File: src/rtl/alu_seq_nbit.sv
// alu_seq_nbit: handshaked ALU with single-cycle ops and a WIDTH-cycle shift-add multiplier.
module alu_seq_nbit #(
    parameter int WIDTH = 8
) (
    input  logic             clk,
    input  logic             rst_n,
    input  logic             in_valid,
    output logic             in_ready,
    input  logic [WIDTH-1:0] A,
    input  logic [WIDTH-1:0] B,
    input  logic [2:0]       sel,
    output logic             out_valid,
    input  logic             out_ready,
    output logic [WIDTH-1:0] Y,
    output logic             Cout,
    output logic             Zero,
    output logic             Ovf
);
    localparam int CW = (WIDTH > 2) ? $clog2(WIDTH) : 1;
    localparam logic [CW-1:0] LAST = CW'(WIDTH - 1);

    typedef enum logic [1:0] {IDLE, BUSY, DONE} state_t;

    state_t             state, state_nxt;
    logic [2*WIDTH-1:0] mcand, acc, acc_nxt;
    logic [WIDTH-1:0]   mplier, y_alu;
    logic [CW-1:0]      cnt;
    logic [WIDTH:0]     sum, diff;
    logic               accept, last, c_alu, o_alu;

    assign in_ready  = state == IDLE;
    assign out_valid = state == DONE;
    assign accept    = in_valid && in_ready;
    assign last      = cnt == LAST;
    assign acc_nxt   = acc + (mplier[0] ? mcand : '0);

    always_ff @(posedge clk or negedge rst_n)
        if (!rst_n) state <= IDLE;
        else        state <= state_nxt;

    always_comb begin
        state_nxt = state;
        case (state)
            IDLE:    state_nxt = accept ? ((sel == 3'b101) ? BUSY : DONE) : IDLE;
            BUSY:    state_nxt = last ? DONE : BUSY;
            DONE:    state_nxt = out_ready ? IDLE : DONE;
            default: state_nxt = IDLE;
        endcase
    end

    // Single-cycle ops evaluate straight from the inputs so the result lands on the accepting edge.
    always_comb begin
        sum   = {1'b0, A} + {1'b0, B};
        diff  = {1'b0, A} - {1'b0, B};
        y_alu = '0;
        c_alu = 1'b0;
        o_alu = 1'b0;
        case (sel)
            3'b000: begin
                y_alu = sum[WIDTH-1:0];
                c_alu = sum[WIDTH];
                o_alu = (A[WIDTH-1] == B[WIDTH-1]) && (sum[WIDTH-1] != A[WIDTH-1]);
            end
            3'b001: begin
                y_alu = diff[WIDTH-1:0];
                c_alu = ~diff[WIDTH];
                o_alu = (A[WIDTH-1] != B[WIDTH-1]) && (diff[WIDTH-1] != A[WIDTH-1]);
            end
            3'b010:  y_alu = A & B;
            3'b011:  y_alu = A | B;
            3'b100:  y_alu = A ^ B;
            3'b110:  y_alu = A;
            default: y_alu = '0;
        endcase
    end

    // mcand/mplier hold the captured operands; the multiplier consumes them one bit per cycle.
    always_ff @(posedge clk or negedge rst_n)
        if (!rst_n) begin
            mcand  <= '0;
            mplier <= '0;
            acc    <= '0;
            cnt    <= '0;
            Y      <= '0;
            Cout   <= 1'b0;
            Zero   <= 1'b0;
            Ovf    <= 1'b0;
        end else begin
            case (state)
                IDLE: if (accept) begin
                    mcand  <= {{WIDTH{1'b0}}, A};
                    mplier <= B;
                    acc    <= '0;
                    cnt    <= '0;
                    if (sel != 3'b101) begin
                        Y    <= y_alu;
                        Cout <= c_alu;
                        Ovf  <= o_alu;
                        Zero <= y_alu == '0;
                    end
                end
                BUSY: begin
                    acc    <= acc_nxt;
                    mcand  <= mcand << 1;
                    mplier <= mplier >> 1;
                    cnt    <= cnt + 1'b1;
                    if (last) begin
                        Y    <= acc_nxt[WIDTH-1:0];
                        Cout <= |acc_nxt[2*WIDTH-1:WIDTH];
                        Ovf  <= 1'b0;
                        Zero <= acc_nxt[WIDTH-1:0] == '0;
                    end
                end
                default: ;
            endcase
        end
endmodule
File: config.mk
export PLATFORM = asap7
export DESIGN_NAME = alu_seq_nbit
export DESIGN_NICKNAME = d
export VERILOG_FILES = /design/src/rtl/alu_seq_nbit.sv
export SDC_FILE = /design/constraint.sdc
export NUM_CORES = 1
export LEC_CHECK = 0
export CAP_MARGIN = 15
export CORE_MARGIN = 1.5
export CORE_UTILIZATION = 52
export CORNER = WC
export CTS_CLUSTER_SIZE = 10
export DETAILED_ROUTE_END_ITERATION = 10
export DONT_BUFFER_PORTS = 1
export PLACE_DENSITY = 0.71
export SETUP_SLACK_MARGIN = 20.0
export SYNTH_ARGS = -nofsm -noshare
export SYNTH_HDL_FRONTEND = slang
export SYNTH_SLANG_ARGS = --single-unit
File: constraint.sdc
# times in ps, capacitances in fF
create_clock -name clk -period 1700 [get_ports clk]
set_clock_uncertainty 10 [all_clocks]
set_input_delay 340 -clock clk [delete_from_list [all_inputs] [get_ports clk]]
set_output_delay 340 -clock clk [all_outputs]
set_load 2 [all_outputs]
==> results of run 1 <==
==> how the worst min path moves through the flow <==
| stage | end | cells after the start | slack, ps | startpoint |
|---|---|---|---|---|
| 2_1_floorplan | Y[0]$_DFFE_PN0P_ | 1 | 69 | Y[0]$_DFFE_PN0P_ |
| 3_3_place_gp | Y[0]$_DFFE_PN0P_ | 1 | 74 | Y[0]$_DFFE_PN0P_ |
| 3_5_place_dp | Y[0]$_DFFE_PN0P_ | 1 | 74 | Y[0]$_DFFE_PN0P_ |
| 4_1_cts | Y[0]$_DFFE_PN0P_ | 1 | 73 | Y[0]$_DFFE_PN0P_ |
| 5_1_grt | mplier[7]$_DFFE_PN0P_ | 1 | 77 | mplier[7]$_DFFE_PN0P_ |
| 6_report | Y[0]$_DFFE_PN0P_ | 1 | 72 | Y[0]$_DFFE_PN0P_ |
==> metrics by stage <==
step | util, % | std cells | worst slack (ps) | power, mW
6_report | 53.5 | 708 | 859 | 0.133
5_1_grt | 53.5 | 708 | 844 | 0.138
4_1_cts | 53.5 | 708 | 862 | 0.133
2_1_floorplan | - | 674 | 767 | 0.117
3_3_place_gp | 53.0 | 700 | 774 | 0.117
3_5_place_dp | 53.0 | 700 | 762 | 0.118
==> logic make-up (layout without fill, tap and decap cells) <==
| logic type | after synthesis | after routing | synth area share (%) |
|---|---|---|---|
| XOR/XNOR | 44 | 44 | 8.97 |
| adder cells (fa/ha/maj) | 25 | 25 | 4.49 |
| buffers and inverters | 136 | 80 | 10.7 |
| flip-flops | 56 | 56 | 26.7 |
| AO/OA/AOI/OAI | 201 | 201 | 31.2 |
| other | 1 | 56 | 0.0550 |
| AND/OR/NAND/NOR | 156 | 156 | 17.8 |
==> placed cells by master, fill, tap and decap left out, drive strengths merged, types with 4 or more instances in the layout <==
cell type and instances:
INV 70, DFFASRHQN 56, TIEHI 56, AO21 43
XNOR2 38, AND3 25, NOR2 25, NAND2 23
OR3 22, OA21 22, MAJ 21, AO32 20
AOI21 20, OR2 20, AND2 19, OAI22 16
OA211 15, OAI21 13, AO22 12, OR4 10
BUF 10, AOI22 8, XOR2 6, AO221 6
OA22 6, OR5 5, AO31 4, AOI211 4
OA31 4, AND5 4, FA 4
==> synth_stat cells, drive strengths merged (20+ instances only) <==
library cell	n	area [sq um]
AO32	20	2.33
NAND2	23	2.01
BUF	69	5.60
MAJ	21	2.76
XNOR2	38	6.17
AO21	43	3.78
NOR2	25	2.19
OR3	22	1.92
AND3	25	2.19
DFFASRHQN	56	21.2
AOI21	20	2.33
INV	67	2.95
OA21	22	2.25
OR2	20	1.81
==> report_power, final <==
| group | internal [mW] | switching (mW) |
|---|---|---|
| clock | 0.00502 | 0.0106 |
| combinational | 0.0316 | 0.0354 |
| sequential | 0.0362 | 0.0130 |
==> registers in the layout, indices dropped and copies added, names as in the netlist <==
register	flops
Ovf	1
Y	8
Cout	1
mcand	16
Zero	1
cnt	3
mplier	8
acc	16
state	2
==> routing by layer <==
layer / vias to the layer above / share of wire (%) / routed length [um]
M1: 2106 / - / -
M2: 3200 / 35 / 569
M3: 405 / 50 / 826
M4: 34 / 13 / 218
M5: 0 / 2.0 / 33
M6: 0 / 0 / 0
M7: - / 0 / 0
==> area by class of cell <==
class	count	area (sq um)	share of cell area, %
inverter	67	2.95	3.68
clock inverter	3	0.277	0.346
tap	90	2.62	3.28
timing repair buffer	5	0.365	0.455
sequential	56	21.2	26.5
multi-input combinational	426	49.7	62.0
tie	56	2.45	3.06
clock buffer	5	0.510	0.637
==> qor.yml, run 1 <==
outcome: "completed"
cp_slowest_stage_delay_ps: 65
cts_resized: 0
end_kind: "flop"
finalInstanceArea_sq_um: 80.1
timing.rr.start: "mplier[0]$_DFFE_PN0P_"
die_width_um: 15.4
reg2reg_setup_slack_ps: 919
m4_usage_grt_pct: 3.09
final_max_slew_viol_count: 0
syn-cell-area_sq_um: 79.5
clk-insertion-delay-late_ps: 91
critPathLaunchType: "primary input"
gr-usage-m2_pct: 19.8
slew_headroom_pct: 24.4
grt_usage_pct: 8.66
grt_max_degree: 57
drt_pass1_iterations: 4
cts_max_level: 2
crit_path_start: "A[0]"
final_antenna_net_count: 0
post-cts-setup-buffer-count: 0
die_area_sq_um: 236
totalWireLength_um: 1650
cts-root-buf: "BUFx4_ASAP7_75t_R"
finalHoldWorstSlack_ps: 71.8
worstHoldPathType: "flop to flop"
cts_tree: "done"
postCtsHoldBufs: 0
place.gp.congestion: 0.554
critical-path-slowest-cell: "AND5x1_ASAP7_75t_R"
reg_to_reg_end: "Cout$_DFFE_PN0P_"
synth.avg_cell_area_sq_um: 0.128
placement.io_buffers: 0
vias_per_cell: 8.11
dominantRegCellSynth: "DFFASRHQNx1_ASAP7_75t_R"
ff2ff_path_depth: 11
timing.critical_path.fanout_max: 4
dp_hpwl_um: 1230
clk_pin_slew_ps: 50
tns_ps: 0
timing.critical_path.cells: "AND2x2 -> FAx1 -> INVx1 -> FAx1 -> NOR2x1 -> OR3x1 -> OA211x2 -> AO21x1 -> AO32x1 -> AOI21x1 -> AND5x1 -> AND4x1 -> AO221x1"
flow.area_growth_from_synthesis_pct: 0.733
cts_made_buffers: 5
fill_cells: 796
route.detailed.drc: 0
yosys_register_bits: 56
dr_iter_0_viols: 232
setup.worst_path.class: "primary input to flop"
cts.path.max_buffers: 2
place_area_sq_um: 79.3
final_setup_vio_count: 0
core_region_area_sq_um: 150
worst-slew-pin-transition_ps: 242
numClockSinks: 56
post_synthesis_async_set_or_reset_flop_share_pct: 100
antenna-diode-count: 0
number_of_global_route_vias_before_repair: 5120
critical_path.top_delay_family: "simple AND/OR/NAND/NOR gates"
cp.arrival_ps: 894
grt_setup_unrepaired: "false"
leakage_nw: 787
crit_buf_inv: 1
synthCells: 619
pin_count: 36
clock.fmax_mhz: 1190
end_point_of_the_critical_path: "Zero$_DFFE_PN0P_"
initial_core_util_pct: 53.1
die_h_um: 15.4
crit_required_ps: 1753
timing.final.crit_period_ps: 841
yosys.cell_types.count: 46
cellPowerDensity_nw_per_um2: 1650
top_usage_layer: "M2"
vias: 5745
crit_cells: 13
worst_path_most_repeated_cell: "FAx1_ASAP7_75t_R"
synth.yosys.seq_area_share_pct: 26.7
grt_first_pass_wirelength_um: 2630
synth-warning-count: 1
final_hold_viol_count: 0
cap_viol_max_count: 0
m3_capacity_usage_during_global_routing_pct: 17.4
final_net_count: 644
ir_drop_v: 0.000660
route.detailed.wl_per_inst_um: 2.33
drive_gt1_share_pct: 27.8
final_min_period_over_clock_period_pct: 49.5
globalRouteOverflowTotal: 0
std_cell_rows: 45
Note: power is estimated with default switching activity, not from simulation.
==> inputs of run 2 (changes only) <==
--- a/config.mk
+++ b/config.mk
@@ -5,6 +5,7 @@
 export SDC_FILE = /design/constraint.sdc
 export NUM_CORES = 1
 export LEC_CHECK = 0
+export ABC_AREA = 1
 export CAP_MARGIN = 15
 export CORE_MARGIN = 1.5
 export CORE_UTILIZATION = 52
==> constraint.sdc (replaced) <==
# times in ps, capacitances in fF
create_clock -name clk -period 868 [get_ports clk]
set_clock_uncertainty 10 [all_clocks]
set_input_delay 173.6 -clock clk [delete_from_list [all_inputs] [get_ports clk]]
set_output_delay 173.6 -clock clk [all_outputs]
set_load 2 [all_outputs]
==> qor.yml, run 2 <==
slew_headroom_pct: 22.2
crit_cells: 11
drt_pass1_iterations: 4
clock.fmax_mhz: 1460
numClockSinks: 56
critical-path-slowest-cell: "DFFASRHQNx1_ASAP7_75t_R"
number_of_global_route_vias_before_repair: 5167
setup.worst_path.class: "flop to flop"
clk_pin_slew_ps: 46
worstHoldPathType: "primary input to asynchronous set/reset pin"
outcome: "completed"
cellPowerDensity_nw_per_um2: 2650
vias: 5676
crit_required_ps: 918
synth-warning-count: 1
multi_input_comb_area_sq_um: 48.8
critPathLaunchType: "flop"
yosysMostFrequentCell: "INVx1_ASAP7_75t_R"
place.gp.congestion: 0.585
end_kind: "flop"
cts_made_buffers: 5
worst-slew-pin-transition_ps: 249
grt_first_pass_wirelength_um: 2670
power.sequential.fraction_pct: 35.8
timing.critical_path.fanout_max: 10
totalWireLength_um: 1690
timing.final.crit_period_ps: 685
timing.rr.start: "mplier[0]$_DFFE_PN0P_"
route.detailed.wl_per_inst_um: 2.16
final_antenna_net_count: 0
initial_core_util_pct: 53.2
die_area_sq_um: 236
post-cts-setup-buffer-count: 0
final_min_period_over_clock_period_pct: 78.9
mostFrequentLayoutCells: "INVx1_ASAP7_75t_R, NOR2x1_ASAP7_75t_R, NAND2x1_ASAP7_75t_R"
final_setup_vio_count: 0
die_h_um: 15.4
largest_registers: "acc: 16 flops, mcand: 16 flops"
end_point_of_the_critical_path: "Cout$_DFFE_PN0P_"
synth_top_cell_by_area: "DFFASRHQNx1_ASAP7_75t_R"
route.detailed.drc: 0
flow.area_growth_from_synthesis_pct: 3.46
power.switching_fraction_pct: 45.4
ff2ff_path_depth: 11
synth.avg_cell_area_sq_um: 0.119
leakage_nw: 789
power_mw: 0.218
tns_ps: 0
vias_per_cell: 7.23
cts_max_level: 2
power.internal_mw: 0.118
reg2reg_setup_slack_ps: 183
yosys.cell_types.count: 33
ir_drop_v: 0.000746
cts_resized: 0
final_max_slew_viol_count: 0
clockPowerShare_pct: 14.8
cts-root-buf: "BUFx4_ASAP7_75t_R"
placement.io_buffers: 0
postCtsHoldBufs: 0
cts.path.max_buffers: 2
dp_hpwl_um: 1380
cp.arrival_ps: 735
cap_viol_max_count: 0
timing.critical_path.cells: "BUFx2 -> NOR3x1 -> AOI211x1 -> NOR2x1 -> AOI21x1 -> OAI21x1 -> XOR2x2 -> NOR2x1 -> NAND2x1 -> OAI21x1 -> NAND2x2"
cts_tree: "done"
cp_slowest_stage_delay_ps: 166
netSwitchingPower_mw: 0.0990
final_common_cell: "INVx1_ASAP7_75t_R"
yosys-top-cells-area: "DFFASRHQNx1_ASAP7_75t_R, NOR2x1_ASAP7_75t_R, INVx1_ASAP7_75t_R"
yosysTopAreaCellShare_pct: 26.7
yosys_register_bits: 56
core_region_area_sq_um: 150
fill_cells: 788
pin_count: 36
drive_gt1_share_pct: 14.4
pwr-share-comb_pct: 49.4
critical_path.top_delay_family: "simple AND/OR/NAND/NOR gates"
dominantRegCellSynth: "DFFASRHQNx1_ASAP7_75t_R"
synthTopCellsByCount: "INVx1_ASAP7_75t_R, NOR2x1_ASAP7_75t_R, NAND2x1_ASAP7_75t_R, DFFASRHQNx1_ASAP7_75t_R, OAI21x1_ASAP7_75t_R"
final_hold_viol_count: 0
synthCells: 666
reg_to_reg_end: "Cout$_DFFE_PN0P_"
globalRouteOverflowTotal: 0
clk-insertion-delay-late_ps: 89
post_synthesis_async_set_or_reset_flop_share_pct: 100
crit_buf_inv: 1
syn-cell-area_sq_um: 79.6
dr_iter_0_viols: 146
synth.yosys.seq_area_share_pct: 26.7
grt_usage_pct: 8.94
grt_setup_unrepaired: "false"
final_net_count: 721
antenna-diode-count: 0
crit_path_start: "mplier[0]$_DFFE_PN0P_"
grt_max_degree: 57
ff_latch_area_sq_um: 21.2
die_width_um: 15.4
std_cell_rows: 45
[run 2: metrics by stage]
step                instances  utilization, %  area (sq um)  worst slack [ps]  hold WS (ps)
floorplan                 721               -          82.0               254          72.1
global placement          777            54.5          81.5               208          78.4
detailed placement        777            54.5          81.5               190          77.6
CTS                       785            55.0          82.3               185          36.4
global route              785            55.0          82.3               156          31.5
finish                    785            55.0          82.3               183          35.9
[run 2: cell families after synthesis]
kind of cell             count (synthesis)  share of synthesized area, %
adder cells (fa/ha/maj)                  7                          1.52
flip-flops                              56                          26.7
buffers and inverters                  174                          11.9
AO/OA/AOI/OAI                          177                          26.4
AND/OR/NAND/NOR                        216                          26.4
XOR/XNOR                                35                          7.06
other                                    1                        0.0550
[run 2: worst min-delay path by stage]
| stage | startpoint | to | depth (start not counted) |
|---|---|---|---|
| 3_3_place_gp | mcand[15]$_DFFE_PN0P_ | mcand[15]$_DFFE_PN0P_ | 1 |
| 5_1_grt | rst_n | mplier[3]$_DFFE_PN0P_ | 0 |
| 2_1_floorplan | mcand[15]$_DFFE_PN0P_ | mcand[15]$_DFFE_PN0P_ | 1 |
| 3_5_place_dp | mcand[15]$_DFFE_PN0P_ | mcand[15]$_DFFE_PN0P_ | 1 |
| 4_1_cts | rst_n | mplier[4]$_DFFE_PN0P_ | 0 |
| 6_report | rst_n | mplier[2]$_DFFE_PN0P_ | 0 |
[run 2: layout make-up]
type                    count  share of cell area (%)
inverters                 134                    7.16
tie cells                  56                    2.98
well taps                  90                    3.19
repair buffers              6                   0.531
multi-input cells         435                    59.3
clock buffers               7                   0.956
flip-flops and latches     56                    25.8
clock inverters             1                  0.0886
[run 2: power groups by stage]
| stage | Sequential, mW | Clock, mW | Combinational [mW] |
|---|---|---|---|
| CTS | 0.0781 | 0.0325 | 0.108 |
| finish | 0.0781 | 0.0322 | 0.108 |
| detailed placement | 0.0796 | 0 | 0.107 |
| floorplan | 0.0758 | 0 | 0.107 |
| global route | 0.0790 | 0.0340 | 0.114 |
| global placement | 0.0793 | 0 | 0.106 |
[run 2: metal layers]
layer  wire [um]  global-route usage (%)
M2           635                    21.4
M3           814                    17.3
M4           204                    3.31
M5            38                    1.58
M6             0                       0
M7             0                       0
==> inputs of run 3 (changes only) <==
--- a/config.mk
+++ b/config.mk
@@ -13,7 +13,7 @@
 export CTS_CLUSTER_SIZE = 10
 export DETAILED_ROUTE_END_ITERATION = 10
 export DONT_BUFFER_PORTS = 1
-export PLACE_DENSITY = 0.71
+export PLACE_DENSITY = 0.73
 export SETUP_SLACK_MARGIN = 20.0
 export SYNTH_ARGS = -nofsm -noshare
 export SYNTH_HDL_FRONTEND = slang
==> constraint.sdc (replaced) <==
# times in ps, capacitances in fF
create_clock -name clk -period 620 [get_ports clk]
set_clock_uncertainty 10 [all_clocks]
set_input_delay 124 -clock clk [delete_from_list [all_inputs] [get_ports clk]]
set_output_delay 124 -clock clk [all_outputs]
set_load 2 [all_outputs]
==> qor.yml, run 3 (synthesis gave the netlist of run 2 again) <==
die_area_sq_um: 236
die_h_um: 15.4
crit_required_ps: 673
dr_iter_0_viols: 190
final_net_count: 731
cts_made_buffers: 5
grt_setup_unrepaired: "false"
tns_ps: 0
route.detailed.wl_per_inst_um: 2.11
final_setup_vio_count: 0
cellPowerDensity_nw_per_um2: 3700
globalRouteOverflowTotal: 0
cts_tree: "done"
final_common_cell: "INVx1_ASAP7_75t_R"
largest_registers: "acc: 16 flops, mcand: 16 flops"
timing.final.crit_period_ps: 581
initial_core_util_pct: 53.2
end_kind: "flop"
grt_max_degree: 57
timing.rr.start: "mplier[0]$_DFFE_PN0P_"
finalCoreUtilization_pct: 55.8
drt_pass1_iterations: 4
vias_per_cell: 7.33
setup.worst_path.class: "flop to flop"
critPathLaunchType: "flop"
crit_path_start: "mplier[0]$_DFFE_PN0P_"
grt_usage_pct: 8.91
cts-root-buf: "BUFx4_ASAP7_75t_R"
final_max_slew_viol_count: 0
slew_headroom_pct: 40.7
power_mw: 0.309
cp.arrival_ps: 634
worst-slew-pin-transition_ps: 190
number_of_global_route_vias_before_repair: 5279
place.gp.congestion: 0.570
outcome: "completed"
worstHoldPathType: "primary input to asynchronous set/reset pin"
mostFrequentLayoutCells: "INVx1_ASAP7_75t_R, NOR2x1_ASAP7_75t_R, NAND2x1_ASAP7_75t_R"
antenna-diode-count: 0
cap_viol_max_count: 0
route.detailed.drc: 0
final_antenna_net_count: 0
final_min_period_over_clock_period_pct: 93.7
clk-insertion-delay-late_ps: 91
final_hold_viol_count: 0
numClockSinks: 56
pin_count: 36
clock.fmax_mhz: 1720
cts_max_level: 2
leakage_nw: 814
die_width_um: 15.4
vias: 5828
cts.path.max_buffers: 2
finalHoldWorstSlack_ps: 19.2
clk_pin_slew_ps: 50
drive_gt1_share_pct: 16.5
flow.area_growth_from_synthesis_pct: 4.89
totalWireLength_um: 1680
dp_hpwl_um: 1370
grt_first_pass_wirelength_um: 2670
timing.critical_path.fanout_max: 11
placement.io_buffers: 0
std_cell_rows: 45
ir_drop_v: 0.00153
core_region_area_sq_um: 150
run 3: cell types whose count changed in the layout (fill, tap and decap cells not counted), moves of 2 or more:
| cell | previous run | this run |
|---|---|---|
| NOR2x1_ASAP7_75t_R | 70 | 67 |
| BUFx3_ASAP7_75t_R | 0 | 5 |
| INVx4_ASAP7_75t_R | 0 | 2 |
| BUFx2_ASAP7_75t_R | 7 | 9 |
| NOR2x2_ASAP7_75t_R | 9 | 12 |
| INVx1_ASAP7_75t_R | 132 | 130 |
| INVx2_ASAP7_75t_R | 2 | 4 |
run 3: critical path: stages, from the launching register on:
cell and delay [ps]:
DFFASRHQNx1_ASAP7_75t_R 104, BUFx5_ASAP7_75t_R 59, NOR2x1_ASAP7_75t_R 41, XOR2x2_ASAP7_75t_R 70
NOR2x1_ASAP7_75t_R 28, INVx1_ASAP7_75t_R 26, NOR2x1_ASAP7_75t_R 28, AND2x2_ASAP7_75t_R 39
NAND2x2_ASAP7_75t_R 20, INVx2_ASAP7_75t_R 15, OAI21x1_ASAP7_75t_R 23, AOI21x1_ASAP7_75t_R 19
NAND2x1_ASAP7_75t_R 20, OAI21x1_ASAP7_75t_R 22, NAND2x2_ASAP7_75t_R 21
run 3: through the flow:
step	setup WS, ps	cell area, sq um	cells
after floorplan	25.9	82.1	721
after global placement	6.34	82.0	783
after detailed placement	-5.16	82.0	783
after CTS	31.7	83.1	793
after global routing	17.2	83.5	795
final	38.8	83.5	795
run 3: worst paths after layout:
check / to / slack [ps] / cells after the start
setup / recovery: Cout$_DFFE_PN0P_ / 39 / 14
hold / removal: mcand[11]$_DFFE_PN0P_ / 19 / 1
setup reg to reg: Cout$_DFFE_PN0P_ / 39 / 14
hold reg to reg: mcand[15]$_DFFE_PN0P_ / 81 / 1
max in group asynchronous: acc[3]$_DFFE_PN0P_ / 521 / 1
min in group clk: mcand[0]$_DFFE_PN0P_ / 25 / 1
run 3: area by class of cell:
type | instances | area (sq um)
Clock buffer | 5 | 0.510
Clock inverter | 3 | 0.277
Fill cell | 802 | 66.1
Inverter | 134 | 5.92
Multi-Input combinational cell | 435 | 49.1
Sequential cell | 56 | 21.2
Tap cell | 90 | 2.62
Tie cell | 56 | 2.45
Timing Repair Buffer | 16 | 1.39
run 3: repair_timing:
item | 4_1_cts | 5_1_grt
endpoints found under the hold margin | 56 | 0
endpoints found under the setup margin | 4 | 4
hold buffers | 1 | 0
cloned | 0 | 0
setup buffers | 1 | 2
pin swaps | 0 | 1
run 3: layer usage:
metal / GRT usage (%) / wire (um) / vias up
M1: - / - / 2157
M2: 21.5 / 611 / 3235
M3: 17.4 / 810 / 412
M4: 3.00 / 229 / 24
M5: 1.35 / 29 / 0
M6: 0 / 0 / 0
M7: 0 / 0 / -
run 3: report_power, final:
group | switching (mW) | internal [mW] | total [mW]
Clock | 0.0291 | 0.0138 | 0.0429
Combinational | 0.100 | 0.0589 | 0.160
Sequential | 0.0150 | 0.0912 | 0.106
